### src/rtl/fifo_rd_stream.sv
// Read-domain consumer: pops async-FIFO words into a 2-entry buffer and streams them out (valid/ready).
// Optional starvation counter enabled by defining FIFO_RD_STATS_EN.
module fifo_rd_stream #(
    parameter int DSIZE = 32,
    parameter int CNT_W = 16
) (
    input  logic             rclk,
    input  logic             rrst_n,
    input  logic [DSIZE-1:0] rdata,
    input  logic             rempty,
    input  logic             almost_empty,
    output logic             rinc,
    input  logic             en,
    input  logic             flush,
    output logic             flush_done,
    output logic [DSIZE-1:0] m_data,
    output logic             m_valid,
    input  logic             m_ready,
    output logic             low_water,
    output logic [CNT_W-1:0] word_cnt,
    output logic [CNT_W-1:0] stall_cnt
);

    typedef enum logic [1:0] {
        ST_IDLE  = 2'd0,
        ST_RUN   = 2'd1,
        ST_FLUSH = 2'd2
    } state_t;

    state_t             state_r;
    state_t             next_state_s;
    state_t             base_next_s;
    logic [1:0]         cnt_r;
    logic [DSIZE-1:0]   buf0_r;
    logic [DSIZE-1:0]   buf1_r;
    logic               rinc_s;
    logic               drain_s;
    logic               push_s;
    logic               flush_done_s;
    logic               low_water_r;
    logic [CNT_W-1:0]   word_cnt_r;

    // The head entry is always buf0_r; flushing hides the buffer immediately.
    assign m_valid    = (cnt_r != 2'd0) && (state_r != ST_FLUSH);
    assign m_data     = buf0_r;
    assign drain_s    = m_valid & m_ready;
    assign push_s     = rinc_s & (state_r == ST_RUN);
    assign rinc       = rinc_s;
    assign flush_done = flush_done_s;
    assign low_water  = low_water_r;
    assign word_cnt   = word_cnt_r;

    // Next-state, pop strobe and flush completion decode.
    always_comb begin
        base_next_s  = state_r;
        rinc_s       = 1'b0;
        flush_done_s = 1'b0;
        case (state_r)
            ST_IDLE: begin
                if (en) begin
                    base_next_s = ST_RUN;
                end else begin
                    base_next_s = ST_IDLE;
                end
            end
            ST_RUN: begin
                rinc_s = ~rempty & ((cnt_r < 2'd2) | drain_s);
                if (en) begin
                    base_next_s = ST_RUN;
                end else begin
                    base_next_s = ST_IDLE;
                end
            end
            ST_FLUSH: begin
                rinc_s = ~rempty;
                // A flush still being requested keeps draining even if the FIFO looks empty.
                if (rempty && !flush) begin
                    flush_done_s = 1'b1;
                    base_next_s  = en ? ST_RUN : ST_IDLE;
                end else begin
                    base_next_s  = ST_FLUSH;
                end
            end
            default: begin
                base_next_s = ST_IDLE;
            end
        endcase
        if (flush) begin
            next_state_s = ST_FLUSH;
        end else begin
            next_state_s = base_next_s;
        end
    end

    // State register.
    always_ff @(posedge rclk or negedge rrst_n) begin
        if (!rrst_n) begin
            state_r <= ST_IDLE;
        end else begin
            state_r <= next_state_s;
        end
    end

    // Two-entry buffer; a simultaneous push and drain queues the new word behind the survivor.
    always_ff @(posedge rclk or negedge rrst_n) begin
        if (!rrst_n) begin
            cnt_r  <= 2'd0;
            buf0_r <= {DSIZE{1'b0}};
            buf1_r <= {DSIZE{1'b0}};
        end else if (flush || (state_r == ST_FLUSH)) begin
            cnt_r <= 2'd0;
        end else begin
            case ({push_s, drain_s})
                2'b10: begin
                    if (cnt_r == 2'd0) begin
                        buf0_r <= rdata;
                    end else begin
                        buf1_r <= rdata;
                    end
                    cnt_r <= cnt_r + 2'd1;
                end
                2'b01: begin
                    buf0_r <= buf1_r;
                    cnt_r  <= cnt_r - 2'd1;
                end
                2'b11: begin
                    if (cnt_r == 2'd1) begin
                        buf0_r <= rdata;
                    end else begin
                        buf0_r <= buf1_r;
                        buf1_r <= rdata;
                    end
                end
                default: begin
                    cnt_r <= cnt_r;
                end
            endcase
        end
    end

    // Delivered-word counter and registered almost-empty status.
    always_ff @(posedge rclk or negedge rrst_n) begin
        if (!rrst_n) begin
            word_cnt_r  <= {CNT_W{1'b0}};
            low_water_r <= 1'b0;
        end else begin
            low_water_r <= almost_empty;
            if (drain_s) begin
                word_cnt_r <= word_cnt_r + {{(CNT_W-1){1'b0}}, 1'b1};
            end else begin
                word_cnt_r <= word_cnt_r;
            end
        end
    end

`ifdef FIFO_RD_STATS_EN
    logic [CNT_W-1:0] stall_cnt_r;

    // Saturating count of cycles where the consumer is ready but nothing is buffered.
    always_ff @(posedge rclk or negedge rrst_n) begin
        if (!rrst_n) begin
            stall_cnt_r <= {CNT_W{1'b0}};
        end else if (flush && (state_r != ST_FLUSH)) begin
            stall_cnt_r <= {CNT_W{1'b0}};
        end else if ((state_r == ST_RUN) && m_ready && !m_valid &&
                     (stall_cnt_r != {CNT_W{1'b1}})) begin
            stall_cnt_r <= stall_cnt_r + {{(CNT_W-1){1'b0}}, 1'b1};
        end else begin
            stall_cnt_r <= stall_cnt_r;
        end
    end

    assign stall_cnt = stall_cnt_r;
`else
    assign stall_cnt = {CNT_W{1'b0}};
`endif

endmodule

### config.mk
export PLATFORM = ihp-sg13g2
export DESIGN_NAME = fifo_rd_stream
export DESIGN_NICKNAME = d
export VERILOG_FILES = /design/src/rtl/fifo_rd_stream.sv
export SDC_FILE = /design/constraint.sdc
export NUM_CORES = 1
export LEC_CHECK = 0
export BUFFER_PORTS_ARGS = -buffer_cell sg13g2_buf_2
export CAP_MARGIN = 0
export CORE_MARGIN = 20
export CORE_UTILIZATION = 40
export DETAILED_ROUTE_END_ITERATION = 10
export GPL_TIMING_DRIVEN = 0
export SYNTH_ARGS = -nofsm -noshare
export SYNTH_HDL_FRONTEND = slang
export SYNTH_SLANG_ARGS = --single-unit
### constraint.sdc
create_clock -name rclk -period 1.6 [get_ports rclk]
set_input_delay 0 -clock rclk [delete_from_list [all_inputs] [get_ports rclk]]
set_output_delay 0 -clock rclk [all_outputs]
set_load 0.01 [all_outputs]
# Word-level counts from Yosys, hierarchy flattened
# Index checks and enable logic that the tools add are counted.
dict set report word_totals {
  romBits 0
  word_cells 54
  latch_bits 0
  memories 0
  ram_bits 0
  inputBits 39
  regBits 85
}
dict set report op_classes {
  n_eq_ne 10
  div_mod_pow 0
  n_reduce_logical 13
  shifts 0
  magnitude_cmp 1
  bitwise 6
  add_sub_neg 3
  n_mux 15
  n_mul 0
}
# operator n
set op_table {}
lappend op_table {{$mux 32} 4}
lappend op_table {{$pmux 32 s3} 1}
lappend op_table {{$pmux 32 s2} 1}
lappend op_table {{$add 16x1->16 const B} 1}
lappend op_table {{$ne 2x2->1 const B} 4}
lappend op_table {{$pmux 2 s2} 2}
lappend op_table {{$eq 2x1->1 const B} 3}
lappend op_table {{$eq 2x2->1 const B} 3}
lappend op_table {{$mux 2} 3}
lappend op_table {{$reduce_bool 3->1} 2}
lappend op_table {{$logic_not 2->1} 2}
lappend op_table {{$reduce_and 4->1} 1}
lappend op_table {{$reduce_bool 2->1} 2}
lappend op_table {{$and 1x1->1} 3}
lappend op_table {{$mux 1} 3}
lappend op_table {{$reduce_and 3->1} 1}
lappend op_table {{$add 2x1->2 const B} 1}
lappend op_table {{$logic_and 1x1->1} 2}
lappend op_table {{$lt 2x2->1 const B} 1}
lappend op_table {{$not 1->1} 2}
lappend op_table {{$pmux 1 s2} 1}
lappend op_table {{$reduce_or 2->1} 1}
lappend op_table {{$sub 2x1->2 const B} 1}
lappend op_table {{$logic_not 1->1} 1}
lappend op_table {{2 further kinds} 2}

# Logic depth before layout (Yosys ltp)
# Gate-level depths: netlist of the first run.
dict set report logic_depth {
  word_depth 10
  ltp_mapped 7
}

# Worst setup path after synthesis of the first run
# OpenSTA, ideal clock, no wires.
dict set report synth_path {
  path_type {register -> register}
  startpoint {register word_cnt_r[1], in the netlist word_cnt[1]}
  endpoint {register word_cnt_r[15], in the netlist word_cnt[15]}
  synth_period_minus_slack_ns 1.234
  path_stages_with_launch 6
  arrival_ns 1.111
  setup_ns 0.123
  n_path_buf 0
  setup_slack_ns 0.366
  t_required_ns 1.477
  path_cell_list {dfrbpq_1 nand4_1 nor4_2 and4_1 nand3_1 xnor2_1}
}
dict set report synth_between {
  elab_chain_cells 1
}
# element line_no
set synth_rtl {}
lappend synth_rtl {{start, declared} 41} ;# logic [CNT_W-1:0] word_cnt_r;
lappend synth_rtl {{start signal, assigned} 144} ;# word_cnt_r <= {CNT_W{1'b0}};
lappend synth_rtl {{start signal, assigned} 149} ;# word_cnt_r <= word_cnt_r + {{(CNT_W-1){1'b0}}, 1'b1};
lappend synth_rtl {{start signal, assigned} 151} ;# word_cnt_r <= word_cnt_r;
lappend synth_rtl {{$add 16x1->16} 149}
# No other way between the ends.
# A chain may end at the register's enable or synchronous reset.

# Worst setup path in the final report of the first run
dict set report layout_path {
  startpoint {register state_r[0]}
  endpoint {register buf0_r[29], in the netlist m_data[29]}
}
dict set report layout_between {
  elab_chain_cells 10
}
# element line_no
set layout_rtl {}
lappend layout_rtl {{start, declared} 30} ;# state_t state_r;
lappend layout_rtl {{start signal, assigned} 100} ;# state_r <= next_state_s;
lappend layout_rtl {{$ne 2x2->1} 44} ;# assign m_valid = (cnt_r != 2'd0) && (state_r != ST_FLUSH);
lappend layout_rtl {{$logic_and 1x1->1} 44}
lappend layout_rtl {{$and 1x1->1} 46} ;# assign drain_s = m_valid & m_ready;
lappend layout_rtl {{$or 1x1->1} 67} ;# rinc_s = ~rempty & ((cnt_r < 2'd2) | drain_s);
lappend layout_rtl {{$and 1x1->1} 67}
lappend layout_rtl {{$pmux 1 s2} 58} ;# case (state_r)
lappend layout_rtl {{$and 1x1->1} 47} ;# assign push_s = rinc_s & (state_r == ST_RUN);
lappend layout_rtl {{$eq 2x2->1 or $eq 2x1->1 (tied branches)} 113} ;# case ({push_s, drain_s})
lappend layout_rtl {{$ne 2x2->1 (no line) or $reduce_bool 3->1 (tied branches)} -}
lappend layout_rtl {{$reduce_and 3->1 (no line)} -}
lappend layout_rtl {{end signal, assigned} 108} ;# buf0_r <= {DSIZE{1'b0}};
lappend layout_rtl {{end signal, assigned} 116} ;# buf0_r <= rdata;
lappend layout_rtl {{end signal, assigned} 123} ;# buf0_r <= buf1_r;
lappend layout_rtl {{end, declared} 34} ;# logic [DSIZE-1:0] buf0_r;
# Parallel ways exist; a longest one is shown, timed or not.

==> results of run 1 <==
-- worst max-delay path, stage by stage (launching register included) --
cell,delay [ps]
dfrbpq_1,210
nor2b_1,210
nand3_1,170
and3_1,120
buf_2,100
buf_2,110
buf_2,150
mux2_1,150
mux2_1,120
-- registers in the layout (all words and copies together) (netlist names) --
register and flops:
cnt_r 2, buf1_r 32, m_data 32, low_water 1, word_cnt 16, state_r 2
-- routing by layer --
layer	track usage, %	vias up	routed length, µm
Metal1	-	1414	-
Metal5	0	-	0
Metal2	15.8	1161	7290
Metal4	0	0	45
Metal3	10.5	17	6180
-- final timing paths --
check / startpoint / end / depth (start not counted)
max in group asynchronous: rrst_n / word_cnt[1]$_DFFE_PN0P_ / 4
hold reg to reg: word_cnt[15]$_DFFE_PN0P_ / word_cnt[15]$_DFFE_PN0P_ / 1
setup reg to reg: state_r[0]$_DFF_PN0_ / m_data[29]$_DFFE_PN0P_ / 8
min in group asynchronous: rrst_n / m_data[29]$_DFFE_PN0P_ / 3
setup / recovery: state_r[0]$_DFF_PN0_ / m_data[29]$_DFFE_PN0P_ / 8
hold / removal: m_ready / cnt_r[0]$_DFFE_PN0P_ / 4
-- per-stage QoR --
step                util [%]  std cells  power [W]  TNS, ps
floorplan                  -        297    0.00332        0
finish                  55.8        479    0.00492        0
CTS                     55.7        479    0.00496        0
global placement        47.9        386    0.00353        0
global route            55.8        479    0.00509        0
detailed placement      49.1        413    0.00355     -264
-- synthesized netlist by cell type --
cell type / number
nand2_1: 11
nor3_1: 2
buf_1: 23
nor2_1: 4
nand4_1: 3
a21oi_1: 3
buf_8: 1
nand2b_1: 3
mux2_1: 96
and4_1: 2
nand3_1: 7
and3_1: 2
nor4_2: 1
o21ai_1: 7
a22oi_1: 1
buf_2: 4
tielo: 1
xnor2_1: 12
inv_1: 3
a21o_1: 1
xor2_1: 4
dfrbpq_1: 85
and2_1: 3
nor2b_1: 3
-- cell type report --
| class | instances | area, µm² | share of cell area (%) |
|---|---|---|---|
| sequential | 85 | 4160 | 45.8 |
| timing repair buffer | 154 | 1640 | 18.0 |
| tie | 16 | 116 | 1.28 |
| buffer | 28 | 227 | 2.50 |
| clock inverter | 11 | 59.9 | 0.659 |
| multi-input combinational | 165 | 2470 | 27.2 |
| inverter | 3 | 16.3 | 0.180 |
| clock buffer | 17 | 392 | 4.31 |
-- logic make-up after synthesis --
family	Yosys count	share of synthesized area (%)
multiplexers	96	25.3
flip-flops	85	60.5
AND/OR/NAND/NOR	41	5.54
buffers and inverters	31	3.53
XOR/XNOR	16	3.37
AO/OA/AOI/OAI	12	1.66
other	1	0.105
-- what timing repair did --
action	CTS	global route
hold buffers	38	0
resized for setup	1	9
endpoints found under the hold margin	69	0
endpoints found under the setup margin	8	48
-- power breakdown --
part           total (W)  internal [W]  switching (W)
logic           0.000434      0.000258       0.000176
registers        0.00313       0.00308      0.0000532
clock network    0.00135      0.000775       0.000576
==> flow_metrics.tcl, run 1 <==
set metrics [dict create \
    die_w_um 171 \
    syn-instance-count 282 \
    syn_area_um2 6880 \
    yosysSeqAreaShare_pct 60.5 \
    final_max_slew_viol_count 0 \
    first_pass_iters 4 \
    violations "max-fanout violations" \
    n_fill_cell 832 \
    yosysTopAreaCell "dfrbpq_1" \
    setup_slack_ps 141 \
    p_per_area_nw_per_um2 541 \
    dpl.hpwl_um 10200 \
    slew_headroom_pct 90.3 \
    via_per_inst 5.41 \
    syn2layout_area_growth_pct 32.0 \
    antenna_left 0 \
    p_leak_nw 522 \
    end_kind "flop" \
    yosys.area.top_type_share_pct 60.5 \
    clockBufferDepth 2 \
    gr-total-overflow 0 \
    first_global_vias 2963 \
    r2r_slack_ps 140 \
    drc 0 \
    yosys_warnings 1 \
    post-place-ws_ps -44.3 \
    drv_fanout 1 \
    holdCritPathClass "input port to flop" \
    ys_seq_elements 85 \
    diodes 0 \
    status "complete, but fails checks" \
    io_buffers 89 \
    crit_fanout 8 \
    coreArea_um2 16300 \
    clock_skew_ps 4.74 \
    antenna_found_initial 0 \
    routedWlPerCell_um 28.2 \
    cts_setup_buffers 0 \
    start_util_pct 42.3 \
    cts_made_buffers 17 \
    grt_max_degree 17 \
    final_area_um2 9090 \
    layout_common_cells "buf_2 (102), mux2_1 (96), dfrbpq_1 (85), buf_1 (41), dlygate4sd3_1 (38)" \
    track_usage_pct 6.42 \
    htreeDepth 4 \
    clock_sinks 85 \
    die_area_um2 29300 \
    drtIter0Drc 89 \
    min_period_ps 1460 \
    rsz0062_at_grt "false" \
    ir_drop_mv 3.09 \
    nets 509 \
    startpoint_type "flop" \
    crit_type "flop to flop" \
    final.period_utilization_pct 91.2 \
    layout-drive-gt1-share_pct 25.5 \
    die_y_um 171 \
    dpl_cell_area_um2 8000 \
    synth.area.top_cells "dfrbpq_1 (60%), mux2_1 (25%), xnor2_1 (2.5%)" \
    holdWs_ps 68.4 \
    routed_wl_um 13500 \
    grt_pass1_wl_um 20500 \
    max_cap_viol_count 0 \
    syn_avg_cell_area_um2 24.4 \
    setup_viol 0 \
    vias 2592 \
    cts_tree "done" \
    max_freq_mhz 686 \
    required_ps 1820 \
    core.rowCount 33 \
    cts-root-buf "buf_4" \
    taps 0 \
    ys_types 24 \
    worstMarginPinSlew_ps 242 \
    ioPinCount 107 \
    final_common_cell "buf_2" \
    hold_viol 0 \
    clkTransAtPathRegs_ps 40 \
    insertion_delay_ps 340 \
    cp_data_arrival_time_ps 1680 \
    gp_congestion 0.525 \
]
Note: power is estimated with default switching activity, not from simulation.
==> run 2, diff against run 1 <==
--- a/config.mk
+++ b/config.mk
@@ -7,6 +7,7 @@
 export LEC_CHECK = 0
 export BUFFER_PORTS_ARGS = -buffer_cell sg13g2_buf_2
 export CAP_MARGIN = 0
+export CORE_ASPECT_RATIO = 1.75
 export CORE_MARGIN = 20
 export CORE_UTILIZATION = 40
 export DETAILED_ROUTE_END_ITERATION = 10
==> constraint.sdc (replaced) <==
create_clock -name rclk -period 1.5 [get_ports rclk]
set_input_delay 0 -clock rclk [delete_from_list [all_inputs] [get_ports rclk]]
set_output_delay 0 -clock rclk [all_outputs]
set_load 0.01 [all_outputs]
==> run 2 against run 1 <==
Via count is 1.3% higher. Non-clock buffer count is 1 lower. Global-route usage is 0.28 points higher. Total power is 25% higher. Die area is 1.4% higher. Clock power is 74% higher. First-iteration DRC count is 21% higher. Critical endpoint is now m_data[25]$_DFFE_PN0P_. The flow still finishes with violations (max-fanout violations). Hold slack better by 65 ps. Largest cell class unchanged. Setup slack worse by 32 ps. Clock-buffer cell count stayed put.
==> flow_metrics.tcl, run 2 (synthesis gave the netlist of run 1 again) <==
set metrics [dict create \
    status "complete, but fails checks" \
    violations "max-fanout violations" \
    slew_headroom_pct 90.1 \
    final_util_pct 56.4 \
    die_w_um 139 \
    vias 2625 \
    r2r-start "cnt_r[0]$_DFFE_PN0P_" \
    setup_viol 0 \
    drtIter0Drc 108 \
    crit_type "flop to flop" \
    first_pass_iters 4 \
    power_w 0.00616 \
    layout-drive-gt1-share_pct 26.2 \
    end_kind "flop" \
    drc 0 \
    gr-total-overflow 0 \
    worst-r2r-cell-count 8 \
    diodes 0 \
    cts-root-buf "buf_8" \
    startpoint_type "flop" \
    coreArea_um2 16800 \
    worstMarginPinSlew_ps 247 \
    nets 508 \
    worst_hold_path.endpoint "cnt_r[1]$_DFFE_PN0P_" \
    insertion_delay_ps 300 \
    htreeDepth 4 \
    ioPinCount 107 \
    r2r_slack_ps 110 \
    holdWs_ps 133 \
    antenna_left 0 \
    layout_common_cells "buf_2 (97), mux2_1 (96), dfrbpq_1 (85), dlygate4sd3_1 (39), buf_1 (38)" \
    cts_made_buffers 17 \
    final_common_cell "buf_2" \
    rsz0062_at_grt "false" \
    die_y_um 214 \
    via_per_inst 5.49 \
    first_global_vias 2993 \
    routed_wl_um 14000 \
    syn2layout_area_growth_pct 37.8 \
    required_ps 1670 \
    min_path_cells 6 \
    gp_congestion 0.560 \
    clkTransAtPathRegs_ps 30 \
    holdCritPathClass "input port to flop" \
    cp_data_arrival_time_ps 1560 \
    cts_tree "done" \
    max_freq_mhz 719 \
    clockBufferDepth 2 \
    start_util_pct 40.9 \
    clock_sinks 85 \
    hold_viol 0 \
    hp-start "rempty" \
    n_fill_cell 872 \
    taps 0 \
    grt_pass1_wl_um 21300 \
    routedWlPerCell_um 29.2 \
    final_max_slew_viol_count 0 \
    drv_fanout 1 \
    clock_skew_ps 8.32 \
    final.period_utilization_pct 92.7 \
    crit_fanout 8 \
    rr_endpoint "m_data[25]$_DFFE_PN0P_" \
    p_per_area_nw_per_um2 649 \
    antenna_found_initial 0 \
    max_cap_viol_count 0 \
    p_leak_nw 537 \
    min_period_ps 1390 \
    track_usage_pct 6.71 \
    die_area_um2 29700 \
    ir_drop_mv 5.14 \
    core.rowCount 45 \
    grt_max_degree 17 \
    io_buffers 89 \
    dpl.hpwl_um 10400 \
]
-- run 2: cell count changes in the layout (fill, tap and decap cells not counted), moves of 3 or more --
cell / delta
buf_4: +5
buf_16: +16
buf_2: -5
buf_8: -15
buf_1: -3
-- run 2: final cells by class --
type                            instances  area [µm²]  area share (%)
Inverter                                3        16.3           0.172
Clock buffer                           17         749            7.90
Buffer                                 28         229            2.41
Sequential cell                        85        4160            43.9
Multi-Input combinational cell        165        2480            26.1
Timing Repair Buffer                  153        1670            17.6
Clock inverter                         11        59.9           0.631
Tie cell                               16         116            1.22
-- run 2: critical path, stage by stage, from the launching register on --
cell and delay, ps:
dfrbpq_1 250, nor2_2 90, nor2_1 110, and3_1 150, buf_2 110, buf_2 120
buf_4 150, mux2_1 180, mux2_1 110
-- run 2: routing by layer --
| metal | wire [µm] | GRT usage, % | share of wire (%) |
|---|---|---|---|
| Metal4 | 75 | 0 | 0.54 |
| Metal2 | 7950 | 18.1 | 57 |
| Metal5 | 0 | 0 | 0 |
| Metal3 | 5950 | 9.82 | 43 |
-- run 2: worst max-delay path by stage --
stage,cells past startpoint,endpoint,startpoint
2_1_floorplan,5,word_cnt[15]$_DFFE_PN0P_,word_cnt[1]$_DFFE_PN0P_
3_3_place_gp,6,buf1_r[31]$_DFFE_PN0P_,state_r[1]$_DFF_PN0_
3_5_place_dp,7,buf1_r[29]$_DFFE_PN0P_,state_r[1]$_DFF_PN0_
4_1_cts,8,m_data[25]$_DFFE_PN0P_,state_r[0]$_DFF_PN0_
5_1_grt,7,buf1_r[7]$_DFFE_PN0P_,state_r[1]$_DFF_PN0_
6_report,8,m_data[25]$_DFFE_PN0P_,cnt_r[0]$_DFFE_PN0P_
-- run 2: power by group --
group | switching, W | internal (W)
registers | 0.0000575 | 0.00329
clock network | 0.000734 | 0.00162
logic | 0.000190 | 0.000276
-- run 2: through the flow --
stage / area, µm² / worst slack (ps) / TNS (ps) / instances
6_report: 9490 / 109 / 0 / 478
5_1_grt: 9490 / 1.92 / 0 / 478
4_1_cts: 9450 / 2.49 / 0 / 478
3_5_place_dp: 7980 / -161 / -3920 / 411
3_3_place_gp: 7800 / -12.7 / -83.1 / 386
2_1_floorplan: 6990 / 266 / 0 / 297
-- run 2: what timing repair did --
item,in CTS,in global routing
hold buffers,39,0
setup buffers,0,0
resized for setup,10,9
pin swaps,0,0
endpoints found under the hold margin,68,0
setup endpoints to repair,48,48
==> run 3, diff against run 2 <==
--- a/config.mk
+++ b/config.mk
@@ -7,11 +7,14 @@
 export LEC_CHECK = 0
 export BUFFER_PORTS_ARGS = -buffer_cell sg13g2_buf_2
 export CAP_MARGIN = 0
+export CELL_PAD_IN_SITES_DETAIL_PLACEMENT = 0
+export CELL_PAD_IN_SITES_GLOBAL_PLACEMENT = 2
 export CORE_ASPECT_RATIO = 1.75
 export CORE_MARGIN = 20
-export CORE_UTILIZATION = 40
+export CORE_UTILIZATION = 38
 export DETAILED_ROUTE_END_ITERATION = 10
 export GPL_TIMING_DRIVEN = 0
+export PLACE_DENSITY_LB_ADDON = 0.1
 export SYNTH_ARGS = -nofsm -noshare
 export SYNTH_HDL_FRONTEND = slang
 export SYNTH_SLANG_ARGS = --single-unit
==> run 3 against run 2 <==
The flow still finishes with violations (max-fanout violations). Routed wire length decreased by 3.2%. Sequential cell count is the same. First-iteration DRC count shrank 25%. Hold slack got worse by 85 ps. Total power fell by 0.17%. Critical path depth unchanged. Non-clock buffer count is 3 higher. Largest power group unchanged. Highest routed layer unchanged.
==> flow_metrics.tcl, run 3 (synthesis gave the netlist of run 1 again) <==
set metrics [dict create \
    status "complete, but fails checks" \
    violations "max-fanout violations" \
    routed_wl_um 13500 \
    antenna_left 0 \
    routedWlPerCell_um 28.1 \
    die_y_um 218 \
    r2r-start "cnt_r[0]$_DFFE_PN0P_" \
    n_fill_cell 932 \
    hold_viol 0 \
    clockBufferDepth 2 \
    htreeDepth 4 \
    syn2layout_area_growth_pct 37.7 \
    nets 511 \
    dpl.hpwl_um 10300 \
    die_w_um 142 \
    first_pass_iters 4 \
    die_area_um2 30900 \
    track_usage_pct 6.23 \
    drc 0 \
    required_ps 1680 \
    min_period_ps 1410 \
    final_util_pct 53.8 \
    multi_input_comb_area_um2 2480 \
    layout-drive-gt1-share_pct 25.4 \
    cts_tree "done" \
    p_per_area_nw_per_um2 649 \
    via_per_inst 5.38 \
    slew_headroom_pct 90.4 \
    r2r_slack_ps 90 \
    final_common_cell "buf_2" \
    grt_max_degree 17 \
    final_area_um2 9480 \
    cp_data_arrival_time_ps 1580 \
    first_global_vias 3000 \
    power_w 0.00615 \
    clkTransAtPathRegs_ps 30 \
    ioPinCount 107 \
    crit_type "flop to flop" \
    final_max_slew_viol_count 0 \
    taps 0 \
    diodes 0 \
    worst-r2r-cell-count 8 \
    layout_common_cells "buf_2 (99), mux2_1 (96), dfrbpq_1 (85), buf_1 (43), dlygate4sd3_1 (39)" \
    rr_endpoint "m_data[17]$_DFFE_PN0P_" \
    max_cap_viol_count 0 \
    tns_ps 0 \
    rsz0062_at_grt "true" \
    startpoint_type "flop" \
    io_buffers 89 \
    end_kind "flop" \
    vias 2586 \
    final.period_utilization_pct 93.7 \
    cts-root-buf "buf_8" \
    gr-total-overflow 0 \
    gp_congestion 0.553 \
    clock_sinks 85 \
    crit_fanout 8 \
    dpl_cell_area_um2 8000 \
    post-place-ws_ps -134 \
    core.rowCount 46 \
    start_util_pct 39.1 \
    max_freq_mhz 712 \
    grt_pass1_wl_um 20700 \
    antenna_found_initial 0 \
    clock_skew_ps 5.15 \
    drv_fanout 1 \
    ir_drop_mv 7.87 \
    coreArea_um2 17600 \
    p_leak_nw 585 \
    setup_viol 0 \
    insertion_delay_ps 290 \
    setup_slack_ps 94.8 \
    holdCritPathClass "input port to async pin" \
    worstMarginPinSlew_ps 240 \
    cts_made_buffers 17 \
    drtIter0Drc 81 \
    seqCellArea_um2 4160 \
]
## run 3: final cells by class
cell class                      instances  share of cell area, %
Tie cell                               16                   1.22
Clock inverter                         11                  0.631
Multi-Input combinational cell        165                   26.1
Timing Repair Buffer                  156                   17.6
Buffer                                 28                   2.39
Clock buffer                           17                   7.90
Sequential cell                        85                   43.9
Inverter                                3                  0.172
## run 3: where the power goes
part / internal (W) / total [W] / switching, W
Combinational: 0.000277 / 0.000467 / 0.000190
Sequential: 0.00329 / 0.00334 / 0.0000550
Clock: 0.00162 / 0.00234 / 0.000726
## run 3: critical path, cell delays in order, from the launching register on
cell	delay [ps]
dfrbpq_1	230
nor2_1	110
nor2_1	110
and3_1	140
buf_2	120
buf_2	110
buf_2	160
mux2_1	190
mux2_1	120
## run 3: routing by layer
layer / vias up / wire length, µm / global-route usage (%) / part of all wire, %
Metal1: 1420 / - / - / -
Metal4: 0 / 58 / 0 / 0.43
Metal2: 1156 / 7460 / 15.4 / 55
Metal3: 10 / 6010 / 10.0 / 44
Metal5: - / 0 / 0 / 0
## run 3: through the flow
| step | std cells | hold slack [ps] |
|---|---|---|
| after floorplan | 297 | 32.2 |
| after global placement | 386 | 90.8 |
| after detailed placement | 413 | 92.0 |
| after CTS | 481 | 41.4 |
| after global routing | 481 | 51.3 |
| final | 481 | 47.8 |
## run 3: what timing repair did
item                                    in CTS  in global routing
pin swaps                                    1                  0
endpoints found under the setup margin      48                 26
resized for setup                            8                  4
setup buffers                                1                  0
cloned                                       0                  0
hold buffers                                39                  0
endpoints found under the hold margin       67                  0
## run 3: how the worst max path moves through the flow
stage / from / endpoint / slack, ps / cells after the start
global placement: state_r[1]$_DFF_PN0_ / buf1_r[27]$_DFFE_PN0P_ / -6 / 6
CTS: state_r[0]$_DFF_PN0_ / m_data[8]$_DFFE_PN0P_ / 1 / 8
detailed placement: state_r[1]$_DFF_PN0_ / buf1_r[26]$_DFFE_PN0P_ / -130 / 7
global route: cnt_r[0]$_DFFE_PN0P_ / m_data[17]$_DFFE_PN0P_ / -10 / 7
finish: cnt_r[0]$_DFFE_PN0P_ / m_data[17]$_DFFE_PN0P_ / 90 / 8
floorplan: word_cnt[1]$_DFFE_PN0P_ / word_cnt[15]$_DFFE_PN0P_ / 270 / 5
